This design was run with a modified .lib file in place of the original IHP SG13G2 PDK's. Gate delays, capacitances and power were changed (see the excerpt below), so these are not the results of the original IHP SG13G2. The PDK's .lef, .gds and wire RC files are unchanged.

### src/rtl/adc_spi_responder.sv
// rtl/adc_spi_responder.sv - SPI ADC responder emulating an 8-channel 12-bit converter
// Oversamples SCLK/CS_N/SADDR on clk and answers each 16-clock frame with injected channel data.
module adc_spi_responder #(
   parameter int DATA_W      = 12,
   parameter int NUM_CH      = 8,
   parameter int LEAD_ZEROS  = 4,
   parameter int SYNC_STAGES = 2
) (
   input  logic                       clk,
   input  logic                       reset,
   input  logic [DATA_W*NUM_CH-1:0]   ch_data,
   input  logic                       adc_sclk,
   input  logic                       adc_cs_n,
   input  logic                       adc_saddr,
   output logic                       adc_sdat,
   output logic                       adc_sdat_oe,
   output logic [$clog2(NUM_CH)-1:0]  cur_ch,
   output logic                       frame_done,
   output logic                       frame_abort
);

   localparam int ADDR_W     = $clog2(NUM_CH);
   localparam int FRAME_BITS = DATA_W + LEAD_ZEROS;
   localparam int CNT_W      = $clog2(FRAME_BITS + 1);
   localparam int ADDR_RISE  = 3;

   localparam logic [1:0] ST_IDLE      = 2'd0;
   localparam logic [1:0] ST_ACTIVE    = 2'd1;
   localparam logic [1:0] ST_WAIT_NEXT = 2'd2;

   logic [SYNC_STAGES-1:0] sclk_sync, cs_sync, saddr_sync;
   logic                   sclk_d, cs_d;
   logic                   sclk_s, cs_s, saddr_s;
   logic                   sclk_rise, sclk_fall, cs_rise, cs_fall;

   logic [1:0]             state;
   logic [FRAME_BITS-1:0]  shreg;
   logic [CNT_W-1:0]       rise_cnt;
   logic [ADDR_W-1:0]      addr_sr;
   logic [ADDR_W-1:0]      next_addr;
   logic [DATA_W-1:0]      sel_sample;
   logic                   do_load;

   // Synchronizers reset to the idle bus levels so no spurious edge follows reset.
   always_ff @(posedge clk or posedge reset) begin
      if (reset) begin
         sclk_sync  <= '1;
         cs_sync    <= '1;
         saddr_sync <= '0;
         sclk_d     <= 1'b1;
         cs_d       <= 1'b1;
      end else begin
         sclk_sync  <= {sclk_sync[SYNC_STAGES-2:0], adc_sclk};
         cs_sync    <= {cs_sync[SYNC_STAGES-2:0], adc_cs_n};
         saddr_sync <= {saddr_sync[SYNC_STAGES-2:0], adc_saddr};
         sclk_d     <= sclk_s;
         cs_d       <= cs_s;
      end
   end

   assign sclk_s    = sclk_sync[SYNC_STAGES-1];
   assign cs_s      = cs_sync[SYNC_STAGES-1];
   assign saddr_s   = saddr_sync[SYNC_STAGES-1];
   assign sclk_rise = sclk_s & ~sclk_d;
   assign sclk_fall = ~sclk_s & sclk_d;
   assign cs_rise   = cs_s & ~cs_d;
   assign cs_fall   = ~cs_s & cs_d;

   always_comb begin
      sel_sample = '0;
      for (int i = 0; i < NUM_CH; i++) begin
         if (next_addr == ADDR_W'(i)) sel_sample = ch_data[DATA_W*i +: DATA_W];
      end
   end

   // A new frame starts on CS fall, or on the first SCLK fall after a completed frame with CS held low.
   always_comb begin
      do_load = 1'b0;
      if (state == ST_IDLE && cs_fall) do_load = 1'b1;
      if (state == ST_WAIT_NEXT && sclk_fall && !cs_s) do_load = 1'b1;
   end

   always_ff @(posedge clk or posedge reset) begin
      if (reset) begin
         state       <= ST_IDLE;
         shreg       <= '0;
         adc_sdat_oe <= 1'b0;
         cur_ch      <= '0;
         next_addr   <= '0;
         addr_sr     <= '0;
         rise_cnt    <= '0;
         frame_done  <= 1'b0;
         frame_abort <= 1'b0;
      end else begin
         frame_done  <= 1'b0;
         frame_abort <= 1'b0;
         if (cs_rise) begin
            state       <= ST_IDLE;
            shreg       <= '0;
            adc_sdat_oe <= 1'b0;
            if (state == ST_ACTIVE) frame_abort <= 1'b1;
         end else if (do_load) begin
            state       <= ST_ACTIVE;
            cur_ch      <= next_addr;
            shreg       <= {{LEAD_ZEROS{1'b0}}, sel_sample};
            adc_sdat_oe <= 1'b1;
            rise_cnt    <= '0;
         end else if (state == ST_ACTIVE) begin
            if (sclk_fall) begin
               shreg <= {shreg[FRAME_BITS-2:0], 1'b0};
            end else if (sclk_rise) begin
               rise_cnt <= rise_cnt + CNT_W'(1);
               if (rise_cnt >= CNT_W'(ADDR_RISE-1) && rise_cnt < CNT_W'(ADDR_RISE-1+ADDR_W))
                  addr_sr <= ADDR_W'({addr_sr, saddr_s});
               if (rise_cnt == CNT_W'(FRAME_BITS-1)) begin
                  next_addr  <= addr_sr;
                  frame_done <= 1'b1;
                  state      <= ST_WAIT_NEXT;
               end
            end
         end
      end
   end

   assign adc_sdat = shreg[FRAME_BITS-1];

endmodule

### config.mk
export PLATFORM = ihp-sg13g2
export DESIGN_NAME = adc_spi_responder
export DESIGN_NICKNAME = d
export VERILOG_FILES = /design/src/rtl/adc_spi_responder.sv
export SDC_FILE = /design/constraint.sdc
export NUM_CORES = 1
export LEC_CHECK = 0
export BUFFER_PORTS_ARGS = -buffer_cell sg13g2_buf_4
export CAP_MARGIN = 15
export CORE_ASPECT_RATIO = 0.75
export CORE_UTILIZATION = 46
export DETAILED_ROUTE_END_ITERATION = 10
export LIB_FILES = /design/modified/sg13g2_stdcell_typ_1p20V_25C.lib
export PLACE_DENSITY = 0.83
export SLEW_MARGIN = 20
export SYNTH_ARGS = -nofsm -noshare
export SYNTH_HDL_FRONTEND = slang
export SYNTH_SLANG_ARGS = --single-unit
### constraint.sdc
create_clock -name clk -period 1 [get_ports clk]
set_input_delay 0.05 -clock clk [delete_from_list [all_inputs] [get_ports clk]]
set_output_delay 0.05 -clock clk [all_outputs]
set_load 0.01 [all_outputs]
### ihp-sg13g2_excerpts/config.mk
# Some lines of ihp-sg13g2/config.mk
# A value set with ?= is a default, which the design's own settings replace.
export DONT_USE_CELLS += \
sg13g2_lgcp_1 \
sg13g2_sighold \
sg13g2_slgcp_1 \
sg13g2_dfrbp_2
export CORE_MARGIN ?= 17.5
export PLACE_DENSITY ?= 0.65
export MIN_ROUTING_LAYER    ?= Metal2
export MAX_ROUTING_LAYER    ?= Metal5
### ihp-sg13g2_excerpts/tech.lef
# Some lines of ihp-sg13g2/lef/sg13g2_tech.lef
LAYER Metal2
  TYPE ROUTING ;
  DIRECTION VERTICAL ;
  PITCH 0.48 ;
  WIDTH 0.20 ;
END Metal2
LAYER Metal3
  TYPE ROUTING ;
  DIRECTION HORIZONTAL ;
  PITCH 0.42 ;
  WIDTH 0.20 ;
END Metal3
LAYER Metal4
  TYPE ROUTING ;
  DIRECTION VERTICAL ;
  PITCH 0.48 ;
  WIDTH 0.20 ;
END Metal4
LAYER Metal5
  TYPE ROUTING ;
  DIRECTION HORIZONTAL ;
  PITCH 0.42 ;
  WIDTH 0.20 ;
END Metal5
# Some lines of ihp-sg13g2/lef/sg13g2_stdcell.lef
SITE CoreSite
  CLASS CORE ;
  SIZE 0.48 BY 3.78 ;
END CoreSite
### ihp-sg13g2_excerpts/setRC.tcl
# Some lines of ihp-sg13g2/setRC.tcl
# Resistance in kohm and capacitance in pF, per um of wire. Final timing uses extracted values instead.
set_layer_rc -layer Metal2 -resistance 2.53519E-03 -capacitance 1.69121E-04
set_layer_rc -layer Metal3 -resistance 1.54329E-03 -capacitance 1.82832E-04
set_layer_rc -layer Metal4 -resistance 6.31424E-04 -capacitance 1.66454E-04
set_layer_rc -layer Metal5 -resistance 6.84051E-04 -capacitance 8.57431E-05
set_wire_rc -signal -resistance 2.07259E-03 -capacitance 1.73072E-04
set_wire_rc -clock -resistance 2.48603E-03 -capacitance 1.44812E-04
### ihp-sg13g2_excerpts/modified/cells.lib
/* Modified .lib (not the original IHP SG13G2 values) */
/* Excerpt of the modified library that the flow read. Cells: for some kinds of gate, the type with
   the most instances after synthesis of the first run. It also covers part of the worst setup path
   after synthesis of the first run. Delay tables are given for some arcs of that path, cut to the
   rows and columns near its slews and loads. Of an arc's conditions, only those that set its delay
   on the path are kept. Further tables are examples, with their first few index points only.
   Everything else is left out. */
/* /design/modified/sg13g2_stdcell_typ_1p20V_25C.lib (modified) */
library (sg13g2_stdcell_typ_1p20V_25C) {
  delay_model : table_lookup;
  capacitive_load_unit (1,pf);
  leakage_power_unit : "1pW";
  time_unit : "1ns";
  voltage_unit : "1V";
  nom_voltage : 1.2;
  power_lut_template (POWER_7x7ds1) {
    variable_1 : input_transition_time;
    variable_2 : total_output_net_capacitance;
  }
  lu_table_template (TIMING_DELAY_7x7ds1) {
    variable_1 : input_net_transition;
    variable_2 : total_output_net_capacitance;
  }
  power_lut_template (passive_POWER_7x1ds1) {
    variable_1 : input_transition_time;
  }
  cell (sg13g2_a221oi_1) {
    area : 14.5152;
    cell_leakage_power : 153.12;
    pin (Y) {
      direction : "output";
      function : "!((A1*A2)+(B1*B2)+C1)";
      max_capacitance : 0.3;
      timing () {
        related_pin : "A1";
        timing_sense : negative_unate;
        timing_type : combinational;
        cell_rise (TIMING_DELAY_7x7ds1) {
          index_1 ("0.0186, 0.0966, 0.174");
          index_2 ("0.001, 0.0234");
          values ( \
            "0.0875678, 0.252027", \
            "0.110812, 0.276996", \
            "0.126945, 0.295817" \
          );
        }
      }
      internal_power () {
        related_pin : "C1";
        rise_power (POWER_7x7ds1) {
          index_1 ("0.0186, 0.0966");
          index_2 ("0.001, 0.0234");
          values ( \
            "0.00220056, 0.00238506", \
            "0.00211596, 0.00224395" \
          );
        }
      }
    }
    pin (A1) {
      direction : "input";
      capacitance : 0.00302588;
    }
    pin (A2) {
      direction : "input";
      capacitance : 0.00306252;
    }
    pin (B1) {
      direction : "input";
      capacitance : 0.00298302;
    }
    pin (B2) {
      direction : "input";
      capacitance : 0.003081;
    }
    pin (C1) {
      direction : "input";
      capacitance : 0.00291302;
    }
  }
  cell (sg13g2_and2_1) {
    area : 9.072;
    cell_leakage_power : 214.672;
    pin (X) {
      direction : "output";
      function : "(A*B)";
      max_capacitance : 0.3;
      timing () {
        related_pin : "A";
        timing_sense : positive_unate;
        timing_type : combinational;
        cell_rise (TIMING_DELAY_7x7ds1) {
          index_1 ("0.0186, 0.0966, 0.174");
          index_2 ("0.001, 0.0234, 0.039");
          values ( \
            "0.0629826, 0.128328, 0.169846", \
            "0.0935628, 0.159833, 0.201278", \
            "0.11363, 0.180685, 0.222346" \
          );
        }
      }
    }
    pin (A) {
      direction : "input";
      capacitance : 0.00287309;
    }
    pin (B) {
      direction : "input";
      capacitance : 0.00286582;
    }
  }
  cell (sg13g2_buf_1) {
    area : 7.2576;
    cell_leakage_power : 124.658;
    pin (X) {
      direction : "output";
      function : "A";
      max_capacitance : 0.3;
    }
    pin (A) {
      direction : "input";
      capacitance : 0.00262553;
    }
  }
  cell (sg13g2_buf_2) {
    area : 9.072;
    pin (X) {
      direction : "output";
      function : "A";
      max_capacitance : 0.6;
      timing () {
        related_pin : "A";
        timing_sense : positive_unate;
        timing_type : combinational;
        cell_rise (TIMING_DELAY_7x7ds1) {
          index_1 ("0.0186, 0.0966, 0.174");
          index_2 ("0.001, 0.0468");
          values ( \
            "0.0594324, 0.133774", \
            "0.0991189, 0.174606", \
            "0.124797, 0.201855" \
          );
        }
      }
    }
    pin (A) {
      direction : "input";
      capacitance : 0.00303834;
    }
  }
  cell (sg13g2_dfrbpq_1) {
    area : 48.9888;
    cell_leakage_power : 571.778;
    pin (Q) {
      direction : "output";
      function : "IQ";
      max_capacitance : 0.3;
      timing () {
        related_pin : "CLK";
        timing_sense : non_unate;
        timing_type : rising_edge;
        cell_rise (TIMING_DELAY_7x7ds1) {
          index_1 ("0.0186, 0.0966");
          index_2 ("0.001, 0.0234");
          values ( \
            "0.143807, 0.203832", \
            "0.178372, 0.238926" \
          );
        }
      }
    }
    pin (CLK) {
      direction : "input";
      capacitance : 0.00265889;
      internal_power () {
        rise_power (passive_POWER_7x1ds1) {
          index_1 ("0.0186, 0.0966");
          values ( \
            "0.00541293, 0.00522364" \
          );
        }
      }
    }
    pin (D) {
      direction : "input";
      capacitance : 0.00136284;
    }
    pin (RESET_B) {
      direction : "input";
      capacitance : 0.00488319;
    }
    ff (IQ,IQN) {
      clear : "RESET_B'";
      clocked_on : "CLK";
      next_state : "D";
    }
  }
  cell (sg13g2_inv_1) {
    area : 5.4432;
    cell_leakage_power : 69.3035;
    pin (Y) {
      direction : "output";
      function : "!(A)";
      max_capacitance : 0.3;
      timing () {
        related_pin : "A";
        timing_sense : negative_unate;
        timing_type : combinational;
        cell_rise (TIMING_DELAY_7x7ds1) {
          index_1 ("0.0186, 0.0966");
          index_2 ("0.001, 0.0234");
          values ( \
            "0.0248833, 0.102725", \
            "0.0481984, 0.154129" \
          );
        }
      }
    }
    pin (A) {
      direction : "input";
      capacitance : 0.00275275;
    }
  }
  cell (sg13g2_mux2_1) {
    area : 18.144;
    cell_leakage_power : 455.727;
    pin (X) {
      direction : "output";
      function : "(!S*A0)+(S*A1)";
      max_capacitance : 0.3;
      timing () {
        related_pin : "S";
        timing_sense : negative_unate;
        timing_type : combinational;
        when : "(A0 * !A1)";
        cell_rise (TIMING_DELAY_7x7ds1) {
          index_1 ("0.0186, 0.0966, 0.174");
          index_2 ("0.001, 0.0234");
          values ( \
            "0.100539, 0.160779", \
            "0.129511, 0.189842", \
            "0.147529, 0.207837" \
          );
        }
      }
      internal_power () {
        related_pin : "S";
        rise_power (POWER_7x7ds1) {
          index_1 ("0.0186, 0.0966, 0.174");
          index_2 ("0.001, 0.0234, 0.039");
          values ( \
            "0.00671681, 0.00699845, 0.0070188", \
            "0.00664922, 0.00691658, 0.0069598", \
            "0.00662613, 0.0068411, 0.00688668" \
          );
        }
      }
    }
    pin (A0) {
      direction : "input";
      capacitance : 0.00208541;
    }
    pin (A1) {
      direction : "input";
      capacitance : 0.00216346;
    }
    pin (S) {
      direction : "input";
      capacitance : 0.00378773;
    }
  }
  cell (sg13g2_nand2_1) {
    area : 7.2576;
    cell_leakage_power : 154.367;
    pin (Y) {
      direction : "output";
      function : "!(A*B)";
      max_capacitance : 0.3;
    }
    pin (A) {
      direction : "input";
      capacitance : 0.00331882;
    }
    pin (B) {
      direction : "input";
      capacitance : 0.00342484;
    }
  }
  cell (sg13g2_nand3_1) {
    area : 9.072;
    pin (Y) {
      direction : "output";
      function : "!(A*B*C)";
      max_capacitance : 0.3;
      timing () {
        related_pin : "B";
        timing_sense : negative_unate;
        timing_type : combinational;
        cell_fall (TIMING_DELAY_7x7ds1) {
          index_1 ("0.0186, 0.0966, 0.174");
          index_2 ("0.001, 0.0234");
          values ( \
            "0.0511822, 0.181097", \
            "0.0761289, 0.214142", \
            "0.0925794, 0.244427" \
          );
        }
      }
    }
    pin (A) {
      direction : "input";
      capacitance : 0.00331174;
    }
    pin (B) {
      direction : "input";
      capacitance : 0.00346091;
    }
    pin (C) {
      direction : "input";
      capacitance : 0.00342605;
    }
  }
  cell (sg13g2_nor2_1) {
    area : 7.2576;
    cell_leakage_power : 116.922;
    pin (Y) {
      direction : "output";
      function : "!(A+B)";
      max_capacitance : 0.3;
    }
    pin (A) {
      direction : "input";
      capacitance : 0.00237173;
    }
    pin (B) {
      direction : "input";
      capacitance : 0.00227687;
    }
  }
  cell (sg13g2_nor2b_2) {
    area : 12.7008;
    pin (Y) {
      direction : "output";
      function : "!(A+!B_N)";
      max_capacitance : 0.6;
      timing () {
        related_pin : "B_N";
        timing_sense : positive_unate;
        timing_type : combinational;
        cell_rise (TIMING_DELAY_7x7ds1) {
          index_1 ("0.0186, 0.0966");
          index_2 ("0.001, 0.0468");
          values ( \
            "0.0848419, 0.231101", \
            "0.125911, 0.272297" \
          );
        }
      }
    }
    pin (A) {
      direction : "input";
      capacitance : 0.00442389;
    }
    pin (B_N) {
      direction : "input";
      capacitance : 0.00209077;
    }
  }
  cell (sg13g2_o21ai_1) {
    area : 9.072;
    cell_leakage_power : 258.346;
    pin (Y) {
      direction : "output";
      function : "!((A1+A2)*B1)";
      max_capacitance : 0.3;
      timing () {
        related_pin : "A1";
        timing_sense : negative_unate;
        timing_type : combinational;
        cell_rise (TIMING_DELAY_7x7ds1) {
          index_1 ("0.0186, 0.0966, 0.174");
          index_2 ("0.001, 0.0234, 0.039");
          values ( \
            "0.0487943, 0.163248, 0.241618", \
            "0.0696043, 0.186903, 0.265481", \
            "0.0831353, 0.207148, 0.286013" \
          );
        }
      }
    }
    pin (A1) {
      direction : "input";
      capacitance : 0.0034727;
    }
    pin (A2) {
      direction : "input";
      capacitance : 0.00344082;
    }
    pin (B1) {
      direction : "input";
      capacitance : 0.00330592;
    }
  }
  cell (sg13g2_or3_1) {
    area : 12.7008;
    cell_leakage_power : 151.185;
    pin (X) {
      direction : "output";
      function : "(A+B+C)";
      max_capacitance : 0.3;
      timing () {
        related_pin : "B";
        timing_sense : positive_unate;
        timing_type : combinational;
        cell_fall (TIMING_DELAY_7x7ds1) {
          index_1 ("0.0966, 0.174");
          index_2 ("0.001, 0.0234, 0.039");
          values ( \
            "0.200028, 0.296355, 0.345311", \
            "0.226776, 0.325128, 0.374406" \
          );
        }
      }
    }
    pin (A) {
      direction : "input";
      capacitance : 0.0022051;
    }
    pin (B) {
      direction : "input";
      capacitance : 0.00214849;
    }
    pin (C) {
      direction : "input";
      capacitance : 0.00204262;
    }
  }
  cell (sg13g2_xor2_1) {
    area : 14.5152;
    cell_leakage_power : 208.843;
    pin (X) {
      direction : "output";
      function : "(A^B)";
      max_capacitance : 0.3;
      timing () {
        related_pin : "A";
        timing_sense : non_unate;
        timing_type : combinational;
        cell_rise (TIMING_DELAY_7x7ds1) {
          index_1 ("0.0186, 0.0966, 0.174");
          index_2 ("0.001, 0.0234, 0.039");
          values ( \
            "0.0763441, 0.247867, 0.365343", \
            "0.113541, 0.290897, 0.408755", \
            "0.136305, 0.327119, 0.445964" \
          );
        }
      }
    }
    pin (A) {
      direction : "input";
      capacitance : 0.00482603;
    }
    pin (B) {
      direction : "input";
      capacitance : 0.00431391;
    }
  }
}
(results with the modified .lib)
# Use of the excerpt's cells after synthesis of the first run
# cell n area_um2
set synth_cell_usage {}
lappend synth_cell_usage {dfrbpq_1 43 2106.5}
lappend synth_cell_usage {nand2_1 23 166.9}
lappend synth_cell_usage {a221oi_1 22 319.3}
lappend synth_cell_usage {o21ai_1 21 190.5}
lappend synth_cell_usage {mux2_1 16 290.3}
lappend synth_cell_usage {buf_1 13 94.3}
lappend synth_cell_usage {nor2_1 10 72.6}
lappend synth_cell_usage {nand3_1 9 81.6}
lappend synth_cell_usage {inv_1 9 49.0}
lappend synth_cell_usage {buf_2 8 72.6}
lappend synth_cell_usage {and2_1 7 63.5}
lappend synth_cell_usage {xor2_1 2 29.0}
lappend synth_cell_usage {nor2b_2 1 12.7}
lappend synth_cell_usage {or3_1 1 12.7}
lappend synth_cell_usage {{other types (13)} 81 1150.1}
lappend synth_cell_usage {total 266 4711.7}

# Slew, load and delay along the worst setup path after synthesis of the first run
# OpenSTA, ideal clock, no wires.
dict set report synth_launch {
  path_kind {flip-flop to flip-flop}
  launch_clk_at_ns 0.0000
}
# cell pins edge_in_out in_slew_ns output_load_pF cell_delay_ns t_out_ns
set synth_path_arcs {}
lappend synth_path_arcs {dfrbpq_1 {CLK to Q} {rise to rise} 0.0000 0.0117 0.1642 0.1642}
lappend synth_path_arcs {nor2b_2 {B_N to Y} {rise to rise} 0.0536 0.0031 0.1100 0.2742}
lappend synth_path_arcs {buf_2 {A to X} {rise to rise} 0.0398 0.0199 0.1010 0.3752}
lappend synth_path_arcs {nand3_1 {B to Y} {rise to fall} 0.0555 0.0108 0.1213 0.4965}
lappend synth_path_arcs {or3_1 {B to X} {fall to fall} 0.1168 0.0140 0.2631 0.7596}
lappend synth_path_arcs {mux2_1 {S to X} {fall to rise} 0.0863 0.0014 0.1266 0.8862}
dict set report synth_capture {
  t_arrival_ns 0.8862
  required_time_ns 0.8913
  setup_slack_ns 0.0050
}

(results with the modified .lib)
==> flow_summary.ini, run 1 <==
[drt]
drt-metal2-wl_um = 7080
wl_per_cell_um = 29.9
wl_um = 12700
highest_layer = Metal5
drc_errors = 0
viasPerCell = 6.21
dr.pass1.iters = 4
vias = 2632
postRouteAntennaNets = 0
metal3WireLength_um = 5070
drt-initial-drc-count = 160
dr_wl_metal4_um = 490

[floorplan]
die_area_um2 = 18600
core_area_um2 = 9660
die_width_um = 152
tap_cells = 0
start_util_pct = 48.8
die_h_um = 123
io_pins = 108
fp-row-count = 22

[placement]
numPortBuffers = 107
preCtsSetupSlack_ns = -0.0656
gp_congestion = 0.537
placed_area_um2 = 6600
dp.cells = 403
hpwl_um = 10700

[sta]
drv_fanout = 0
slew_violations = 0
period_share_pct = 101
fin_worst_skew_ns = 0.00651
worst_slew_pin_slew_ns = 0.278
fmax_ghz = 0.994
period_needed_ns = 1.01
layout_setup_ws_ns = -0.00615
setup_viol = 3
slew_headroom_pct = 88.9
timing.hold.ws_ns = 0.0349
hold_viol_final = 0
rsz0062_at_grt = yes

[setup_path]
critPathRequiredTime_ns = 1.15
critPathKind = reg -> reg
arrival_ns = 1.15
reg2reg_from = state[0]$_DFFE_PP0P_
reg2reg_to = next_addr[2]$_DFFE_PP0P_
crit_chain = nor2b_2, nand3_1, or3_1, mux2_1
cpPeakStageDelay_ns = 0.29
crit_slowest_cell = or3_1
crit_fanout = 4
start_kind = flip-flop
cp-end-kind = flip-flop
r2r_slack_ns = -0.006
rr_worst_depth = 4

[logic_synthesis]
synth_ff_type = dfrbpq_1
synth.avg_cell_area_um2 = 17.7
synth.area.top_cells = dfrbpq_1 (45%), mux4_1 (8.1%), a221oi_1 (6.8%), mux2_1 (6.2%), nand3b_1 (4.3%)
synth-seq-cells = 43
synth_cell_type_count = 27
synth_top_area_cell = dfrbpq_1
yosysTopAreaCellShare_pct = 44.7
synth_area_um2 = 4710
synth-seq-area-share_pct = 44.7
netlist_instances = 266
ys_warn_count = 1
syn-num-nets = 367

[finish]
antenna_cells = 0
fin_util_pct = 71.5
final_net_count = 522
final_common_cell = buf_4
instances_no_fill = 424
area_growth_syn_to_layout_pct = 46.5
final_area_um2 = 6900
layout_common_cells = buf_4 (121), dfrbpq_1 (39), buf_1 (34)
drive_above_1_share_pct = 35.8
num-fill-cells = 435

[status]
violations = negative setup slack
status = complete, but fails checks

[global_routing]
overflow = 0
grt_pass1_wl_um = 19500
grt_pass1_vias = 2749
grt_max_degree = 9
antenna_found_initial = 0
track_usage_pct = 9.25

[pwr]
power_density_nw_per_um2 = 376
ir_drop_mv = 14.9
p_leak_nw = 385

[clock_network]
tritoncts = built
cts_buffer_depth = 2
clkTransAtPathRegs_ns = 0.05
cts.htree.levels = 3
cts_buffers = 9
cts_root_buffer = buf_4
worstSkewPairLatency_ns = 0.25
clock_sinks = 43

[hold_path]
hp-start = ch_data[50]
hold_path_end = shreg[2]$_DFFE_PP0P_
min_path_cells = 3
hp-class = in -> reg

[run]
max_cap_viol_count = 0
[kinds of logic (layout without fill, tap and decap cells)]
| group | Yosys count | count (layout) | share of synthesized area [%] |
|---|---|---|---|
| AO/OA/AOI/OAI | 75 | 75 | 17.9 |
| XOR/XNOR | 3 | 3 | 0.924 |
| buffers and inverters | 30 | 188 | 4.58 |
| flip-flops | 43 | 43 | 44.7 |
| multiplexers | 26 | 26 | 14.2 |
| AND/OR/NAND/NOR | 89 | 89 | 17.7 |
[through the flow]
| step | setup TNS (ns) | total power, W |
|---|---|---|
| 3_3_place_gp | 0 | 0.00189 |
| 6_report | -0.00787 | 0.00260 |
| 4_1_cts | -0.0371 | 0.00259 |
| 3_5_place_dp | -0.320 | 0.00191 |
| 2_1_floorplan | 0 | 0.00158 |
| 5_1_grt | -0.645 | 0.00276 |
[cells in the mapped netlist (9+ instances only)]
master	number
nand3b_1	16
a221oi_1	22
mux2_1	16
nand2_1	23
nand2b_1	10
o21ai_1	21
nand3_1	9
buf_1	13
mux4_1	10
nor2_1	10
inv_1	9
dfrbpq_1	43
a21oi_1	17
[per-layer routing]
metal	global-route usage, %	vias up
Metal1	-	1348
Metal2	24.0	1199
Metal3	13.7	80
Metal4	0.631	5
Metal5	0	-
[final cells by class]
| type | count | area, um^2 | area share, % |
|---|---|---|---|
| multi-input cells | 193 | 2410 | 35.0 |
| inverters | 9 | 50.8 | 0.736 |
| clock buffers | 9 | 131 | 1.89 |
| flip-flops and latches | 43 | 2110 | 30.6 |
| clock inverters | 5 | 27.2 | 0.394 |
| repair buffers | 165 | 2170 | 31.4 |
[what timing repair did]
item,CTS,global route
hold buffers,3,0
setup buffers,2,3
pin swaps,3,1
endpoints found under the hold margin,3,0
setup endpoints to repair,23,30
gates resized for setup,3,19
[power by group]
group / switching, W / internal [W]
sequential: 0.000102 / 0.00126
combinational: 0.000239 / 0.000333
clock: 0.000379 / 0.000285
total: 0.000721 / 0.00188
[worst max-delay path by stage]
stage                             start                  endpoint  slack (ns)  cells past startpoint
6_report           state[0]$_DFFE_PP0P_  next_addr[2]$_DFFE_PP0P_      -0.006                      4
5_1_grt        next_addr[2]$_DFFE_PP0P_      shreg[9]$_DFFE_PP0P_       -0.06                      6
4_1_cts        next_addr[0]$_DFFE_PP0P_      shreg[7]$_DFFE_PP0P_       -0.02                      4
3_5_place_dp       state[0]$_DFFE_PP0P_  next_addr[0]$_DFFE_PP0P_       -0.07                      4
3_3_place_gp   next_addr[2]$_DFFE_PP0P_      shreg[3]$_DFFE_PP0P_        0.01                      6
2_1_floorplan      state[0]$_DFFE_PP0P_  next_addr[0]$_DFFE_PP0P_       0.005                      5
[registers in the layout, indices dropped and copies added, names as in the netlist]
name         flops
rise_cnt         5
sclk_d           1
cs_d             1
cs_sync          2
addr_sr          3
adc_sdat_oe      1
sclk_sync        2
next_addr        3
shreg           16
cur_ch           3
frame_abort      1
state            2
frame_done       1
saddr_sync       2
[worst max-delay path: cells and delay by family, from the launching register on]
family | cells | cell delay, ns
DFF | 1 | 0.19
muxes | 1 | 0.15
and+or+nand+nor | 3 | 0.57
Power figures use the tool's default switching activity.
==> run 2, diff against run 1 <==
--- a/config.mk
+++ b/config.mk
@@ -14,2 +14,3 @@
 export PLACE_DENSITY = 0.83
+export RECOVER_POWER = 50
 export SLEW_MARGIN = 20
==> constraint.sdc (replaced) <==
create_clock -name clk -period 1 [get_ports clk]
set_input_delay 0.2 -clock clk [delete_from_list [all_inputs] [get_ports clk]]
set_output_delay 0.2 -clock clk [all_outputs]
set_load 0.01 [all_outputs]
(results with the modified .lib)
==> run 2 against run 1 <==
The run now ends clean; utilization down 0.075 points; worst setup slack better by 0.019 ns; power down 0.81%; combinational power down 2%; clock power about the same; sequential share of layout area up 0.058 points; critical path type unchanged; largest power group unchanged.
==> flow_summary.ini, run 2 (synthesis gave the netlist of run 1 again) <==
[sta]
period_needed_ns = 0.987
rsz0062_at_grt = yes
hold_viol_final = 0
drv_fanout = 0
worst_slew_pin_slew_ns = 0.288
slew_headroom_pct = 88.5
tns_ns = 0
fmax_ghz = 1.01
slew_violations = 0
fin_worst_skew_ns = 0.00630
period_share_pct = 98.7
setup_viol = 0

[finish]
drive_above_1_share_pct = 35.7
final_common_cell = buf_4
layout_common_cells = buf_4 (116), dfrbpq_1 (38), buf_1 (35)
top_regs = shreg (16), rise_cnt (5)
antenna_cells = 0
largest-register = shreg
instances_no_fill = 423
area_growth_syn_to_layout_pct = 46.4
final_net_count = 521
largest_reg_flops = 16

[setup_path]
cp-end-kind = flip-flop
critPathRequiredTime_ns = 1.14
cpPeakStageDelay_ns = 0.29
startpoint = state[0]$_DFFE_PP0P_
crit_fanout = 4
reg2reg_from = state[0]$_DFFE_PP0P_
r2r_slack_ns = 0.01
arrival_ns = 1.13
crit_chain = nor2b_2, nand3_1, or3_1, mux2_1
crit_buf_inv = 0
rr_worst_depth = 4
crit_end = next_addr[0]$_DFFE_PP0P_
crit_slowest_cell = or3_1
start_kind = flip-flop
cp_num_cells = 4
cp_top_family = simple AND/OR/NAND/NOR gates
reg2reg_to = next_addr[0]$_DFFE_PP0P_
critPathKind = reg -> reg

[placement]
hpwl_um = 10800
numPortBuffers = 107
gp_congestion = 0.539
dp.cells = 403

[floorplan]
die_area_um2 = 18600
die_h_um = 123
start_util_pct = 48.8
fp-row-count = 22
die_width_um = 152
core_area_um2 = 9660
tap_cells = 0
io_pins = 108

[clock_network]
cts.htree.levels = 3
clkTransAtPathRegs_ns = 0.05
tritoncts = built
worstSkewPairLatency_ns = 0.25
cts_buffers = 9
postCtsHoldBufs = 0
clock_sinks = 43
cts_buffer_depth = 2
cts_root_buffer = buf_4

[pwr]
netSwitchingPower_w = 0.000713
seq_power_share_pct = 52.6
power_w = 0.00258
clockPowerShare_pct = 25.8
ir_drop_mv = 7.38
p_leak_nw = 375
power.internal_w = 0.00186
swShare_pct = 27.7
comb_power_share_pct = 21.7
power_density_nw_per_um2 = 374

[global_routing]
antenna_found_initial = 0
grt_max_degree = 9
grt_pass1_vias = 2798
track_usage_pct = 9.08
overflow = 0
grt_pass1_wl_um = 19500

[drt]
postRouteAntennaNets = 0
drt-initial-drc-count = 187
wl_um = 12700
viasPerCell = 6.24
vias = 2638
wl_per_cell_um = 30.1
drc_errors = 0
dr.pass1.iters = 4

[run]
max_cap_viol_count = 0

[status]
status = finished clean

[hold_path]
hp-class = reg -> reg
run 2: how the worst min path moves through the flow:
stage	startpoint	to	depth (start not counted)
3_3_place_gp	cs_sync[0]$_DFF_PP1_	cs_sync[1]$_DFF_PP1_	0
2_1_floorplan	cs_sync[0]$_DFF_PP1_	cs_sync[1]$_DFF_PP1_	0
5_1_grt	adc_saddr	saddr_sync[0]$_DFF_PP0_	1
4_1_cts	adc_saddr	saddr_sync[0]$_DFF_PP0_	1
3_5_place_dp	saddr_sync[0]$_DFF_PP0_	saddr_sync[1]$_DFF_PP0_	0
6_report	cs_sync[0]$_DFF_PP1_	cs_sync[1]$_DFF_PP1_	0
run 2: layout make-up:
| class | instances | area, um^2 |
|---|---|---|
| inverters | 9 | 50.8 |
| repair buffers | 164 | 2140 |
| multi-input cells | 193 | 2430 |
| clock inverters | 5 | 27.2 |
| clock buffers | 9 | 131 |
| flip-flops and latches | 43 | 2120 |
| fillers | 461 | 2760 |
run 2: worst reg2reg max path, stage by stage (launching register included):
cell      delay, ns
dfrbpq_2       0.18
nor2b_2        0.14
nand3_1        0.13
or3_1          0.29
mux2_1         0.14
run 2: per-layer routing:
metal	global-route usage (%)	wire length [um]	share of wire, %	up-vias
Metal1	-	-	-	1349
Metal2	23.8	7310	57	1231
Metal3	13.8	5150	40	56
Metal4	0.0243	264	2.1	2
Metal5	0	14	0.11	-
run 2: metrics by stage:
step                hold WS (ns)  area, um^2  utilization, %  worst slack [ns]
floorplan                  0.168        4710               -           0.00505
global placement           0.170        6630            68.6            0.0148
CTS                       0.0288        6820            70.6          0.000877
global route               0.155        6900            71.4           -0.0540
finish                     0.179        6900            71.4            0.0129
detailed placement         0.171        6630            68.6           -0.0138
run 2: repair_timing:
| item | 4_1_cts | 5_1_grt |
|---|---|---|
| endpoints found under the setup margin | 22 | 27 |
| resized for setup | 7 | 23 |
| endpoints found under the hold margin | 0 | 0 |
| setup buffers | 1 | 6 |
| pin swaps | 3 | 6 |
run 2: power by group through the flow:
stage,logic (W),registers [W],clock network [W]
after floorplan,0.000250,0.00133,0
after global placement,0.000534,0.00136,0
after detailed placement,0.000552,0.00137,0
after CTS,0.000560,0.00135,0.000679
after global routing,0.000610,0.00137,0.000743
final,0.000559,0.00135,0.000664
==> run 3, diff against run 2 <==
Settings changed: ABC_AREA set to 1, CORE_UTILIZATION 46 to 47, PLACE_DENSITY 0.83 to 0.84.
(results with the modified .lib)
==> run 3 against run 2 <==
Final area grew 6.2%; sequential power is 4% lower; largest cell class unchanged; highest routed layer unchanged; non-clock buffer count rose by 8; flip-flop and latch count unchanged; cell count rose by 30%; power rose by 0.29%.
==> flow_summary.ini, run 3 <==
[pwr]
power_density_nw_per_um2 = 353
p_leak_nw = 406
ir_drop_mv = 6.69

[floorplan]
die_h_um = 124
tap_cells = 0
die_area_um2 = 18900
die_width_um = 153
io_pins = 108
fp-row-count = 23
core_area_um2 = 10200
start_util_pct = 48.1

[setup_path]
cp-end-kind = flip-flop
critPathKind = reg -> reg
arrival_ns = 1.14
start_kind = flip-flop
critPathRequiredTime_ns = 1.15
crit_fanout = 5

[logic_synthesis]
synth_area_um2 = 4910
synth_cell_type_count = 22
synth-seq-cells = 43
ys_warn_count = 1
synth-seq-area-share_pct = 42.9
synth.area.top_cells = dfrbpq_1 (43%), o21ai_1 (11%), nand2_1 (11%), inv_1 (5.5%), nor2_1 (4.4%)
synth.avg_cell_area_um2 = 12.9
synth_top_area_cell = dfrbpq_1
yosysMostFrequentCell = nand2_1
synth_ff_type = dfrbpq_1
syn-num-nets = 481
synth_commonest_cells = nand2_1 (74), o21ai_1 (60), inv_1 (50)
netlist_instances = 380
yosysTopAreaCellShare_pct = 42.9

[sta]
worst_slew_pin_slew_ns = 0.229
hold_viol_final = 0
fmax_ghz = 1.01
fin_worst_skew_ns = 0.00860
drv_fanout = 0
timing.hold.ws_ns = 0.173
period_share_pct = 98.9
rsz0062_at_grt = yes
slew_headroom_pct = 90.9
setup_viol = 0
tns_ns = 0
slew_violations = 0
layout_setup_ws_ns = 0.0113
period_needed_ns = 0.989

[global_routing]
antenna_found_initial = 0
grt_max_degree = 9
overflow = 0
track_usage_pct = 9.88
grt_pass1_wl_um = 21100
grt_pass1_vias = 3070

[placement]
gp_congestion = 0.560
numPortBuffers = 107
placed_area_um2 = 6700
hpwl_um = 11400
preCtsSetupSlack_ns = -0.0698
dp.cells = 512

[drt]
postRouteAntennaNets = 0
wl_um = 14100
metal3WireLength_um = 5940
dr.pass1.iters = 4
viasPerCell = 5.69
dr_wl_metal4_um = 573
drt-metal2-wl_um = 7610
vias = 3139
drc_errors = 0
drt-initial-drc-count = 249
wl_per_cell_um = 25.6

[status]
status = finished clean

[clock_network]
clock_sinks = 43
clkTransAtPathRegs_ns = 0.05
cts.htree.levels = 3
cts_root_buffer = buf_4
worstSkewPairLatency_ns = 0.26
cts_buffers = 9
tritoncts = built
cts_buffer_depth = 2
postCtsHoldBufs = 0

[finish]
antenna_cells = 0
largest-register = shreg
final_common_cell = buf_4
num-fill-cells = 471
largest_reg_flops = 16
drive_above_1_share_pct = 35.0
top_regs = shreg (16), rise_cnt (5)
final_area_um2 = 7330
instances_no_fill = 552
area_growth_syn_to_layout_pct = 49.1
final_net_count = 650
layout_common_cells = buf_4 (117), nand2_1 (70), o21ai_1 (60)

[run]
max_cap_viol_count = 0

[hold_path]
hp-class = in -> reg
==> run 3: cell count changes after synthesis, sizes merged, moves of 10 or more <==
cell | previous run | this run
o21ai | 21 | 60
nor3 | 1 | 19
nand2 | 23 | 80
nand3 | 9 | 19
a221oi | 22 | 0
nand3b | 16 | 0
inv | 9 | 58
nor2b | 6 | 21
mux4 | 10 | 0
nor2 | 10 | 35
mux2 | 16 | 0
==> run 3: what timing repair did <==
action                     4_1_cts  5_1_grt
setup endpoints to repair       10       28
pin swaps                        4       19
setup buffers                    4       22
resized for setup               10       46
hold endpoints to repair         0        0
==> run 3: cells by family after synthesis <==
kind of cell           after synthesis  share of synthesized area [%]
AO/OA/AOI/OAI                       85                           16.0
buffers and inverters               72                           10.5
flip-flops                          43                           42.9
AND/OR/NAND/NOR                    180                           30.7
==> run 3: cell type report <==
class	instances	area [um^2]	area share, %
Clock buffer	9	131	1.78
Clock inverter	5	27.2	0.371
Inverter	58	356	4.85
Multi-Input combinational cell	265	2370	32.3
Sequential cell	43	2120	29.0
Timing Repair Buffer	172	2320	31.7
==> run 3: path summary, 6_finish.rpt <==
check                                          end              startpoint  cells past startpoint  slack [ns]
min reg2reg                   cs_sync[1]$_DFF_PP1_    cs_sync[0]$_DFF_PP1_                      0        0.18
max                           shreg[6]$_DFFE_PP0P_  sclk_sync[1]$_DFF_PP1_                      8        0.01
max reg2reg                   shreg[6]$_DFFE_PP0P_  sclk_sync[1]$_DFF_PP1_                      8        0.01
min in group asynchronous     cs_sync[0]$_DFF_PP1_                   reset                      2        0.43
min                        saddr_sync[0]$_DFF_PP0_               adc_saddr                      1        0.17
max in group asynchronous     shreg[3]$_DFFE_PP0P_                   reset                      4        0.11
==> run 3: worst max-delay path: stages (launching register included) <==
cell and delay (ns):
dfrbpq_2 0.19, inv_4 0.03, nor2_2 0.05, o21ai_1 0.19
buf_8 0.16, buf_8 0.08, o21ai_1 0.04, o21ai_1 0.10
a21oi_1 0.04
==> run 3: metrics by stage <==
stage / power [W] / util (%)
6_report: 0.00259 / 71.7
5_1_grt: 0.00274 / 71.7
4_1_cts: 0.00253 / 67.8
3_5_place_dp: 0.00184 / 65.6
3_3_place_gp: 0.00181 / 65.6
2_1_floorplan: 0.00154 / -
==> run 3: per-layer routing <==
layer   track usage, %  up-vias  share of wire (%)
Metal1               -     1597                  -
Metal2            25.4     1429                 54
Metal3            15.2      111                 42
Metal4           0.194        2                4.1
Metal5               0        -              0.014
==> run 3: report_power, final <==
part	switching (W)	total (W)	internal, W
logic	0.000301	0.000595	0.000294
clock network	0.000405	0.000691	0.000286
registers	0.0000545	0.00130	0.00124
total	0.000760	0.00259	0.00182
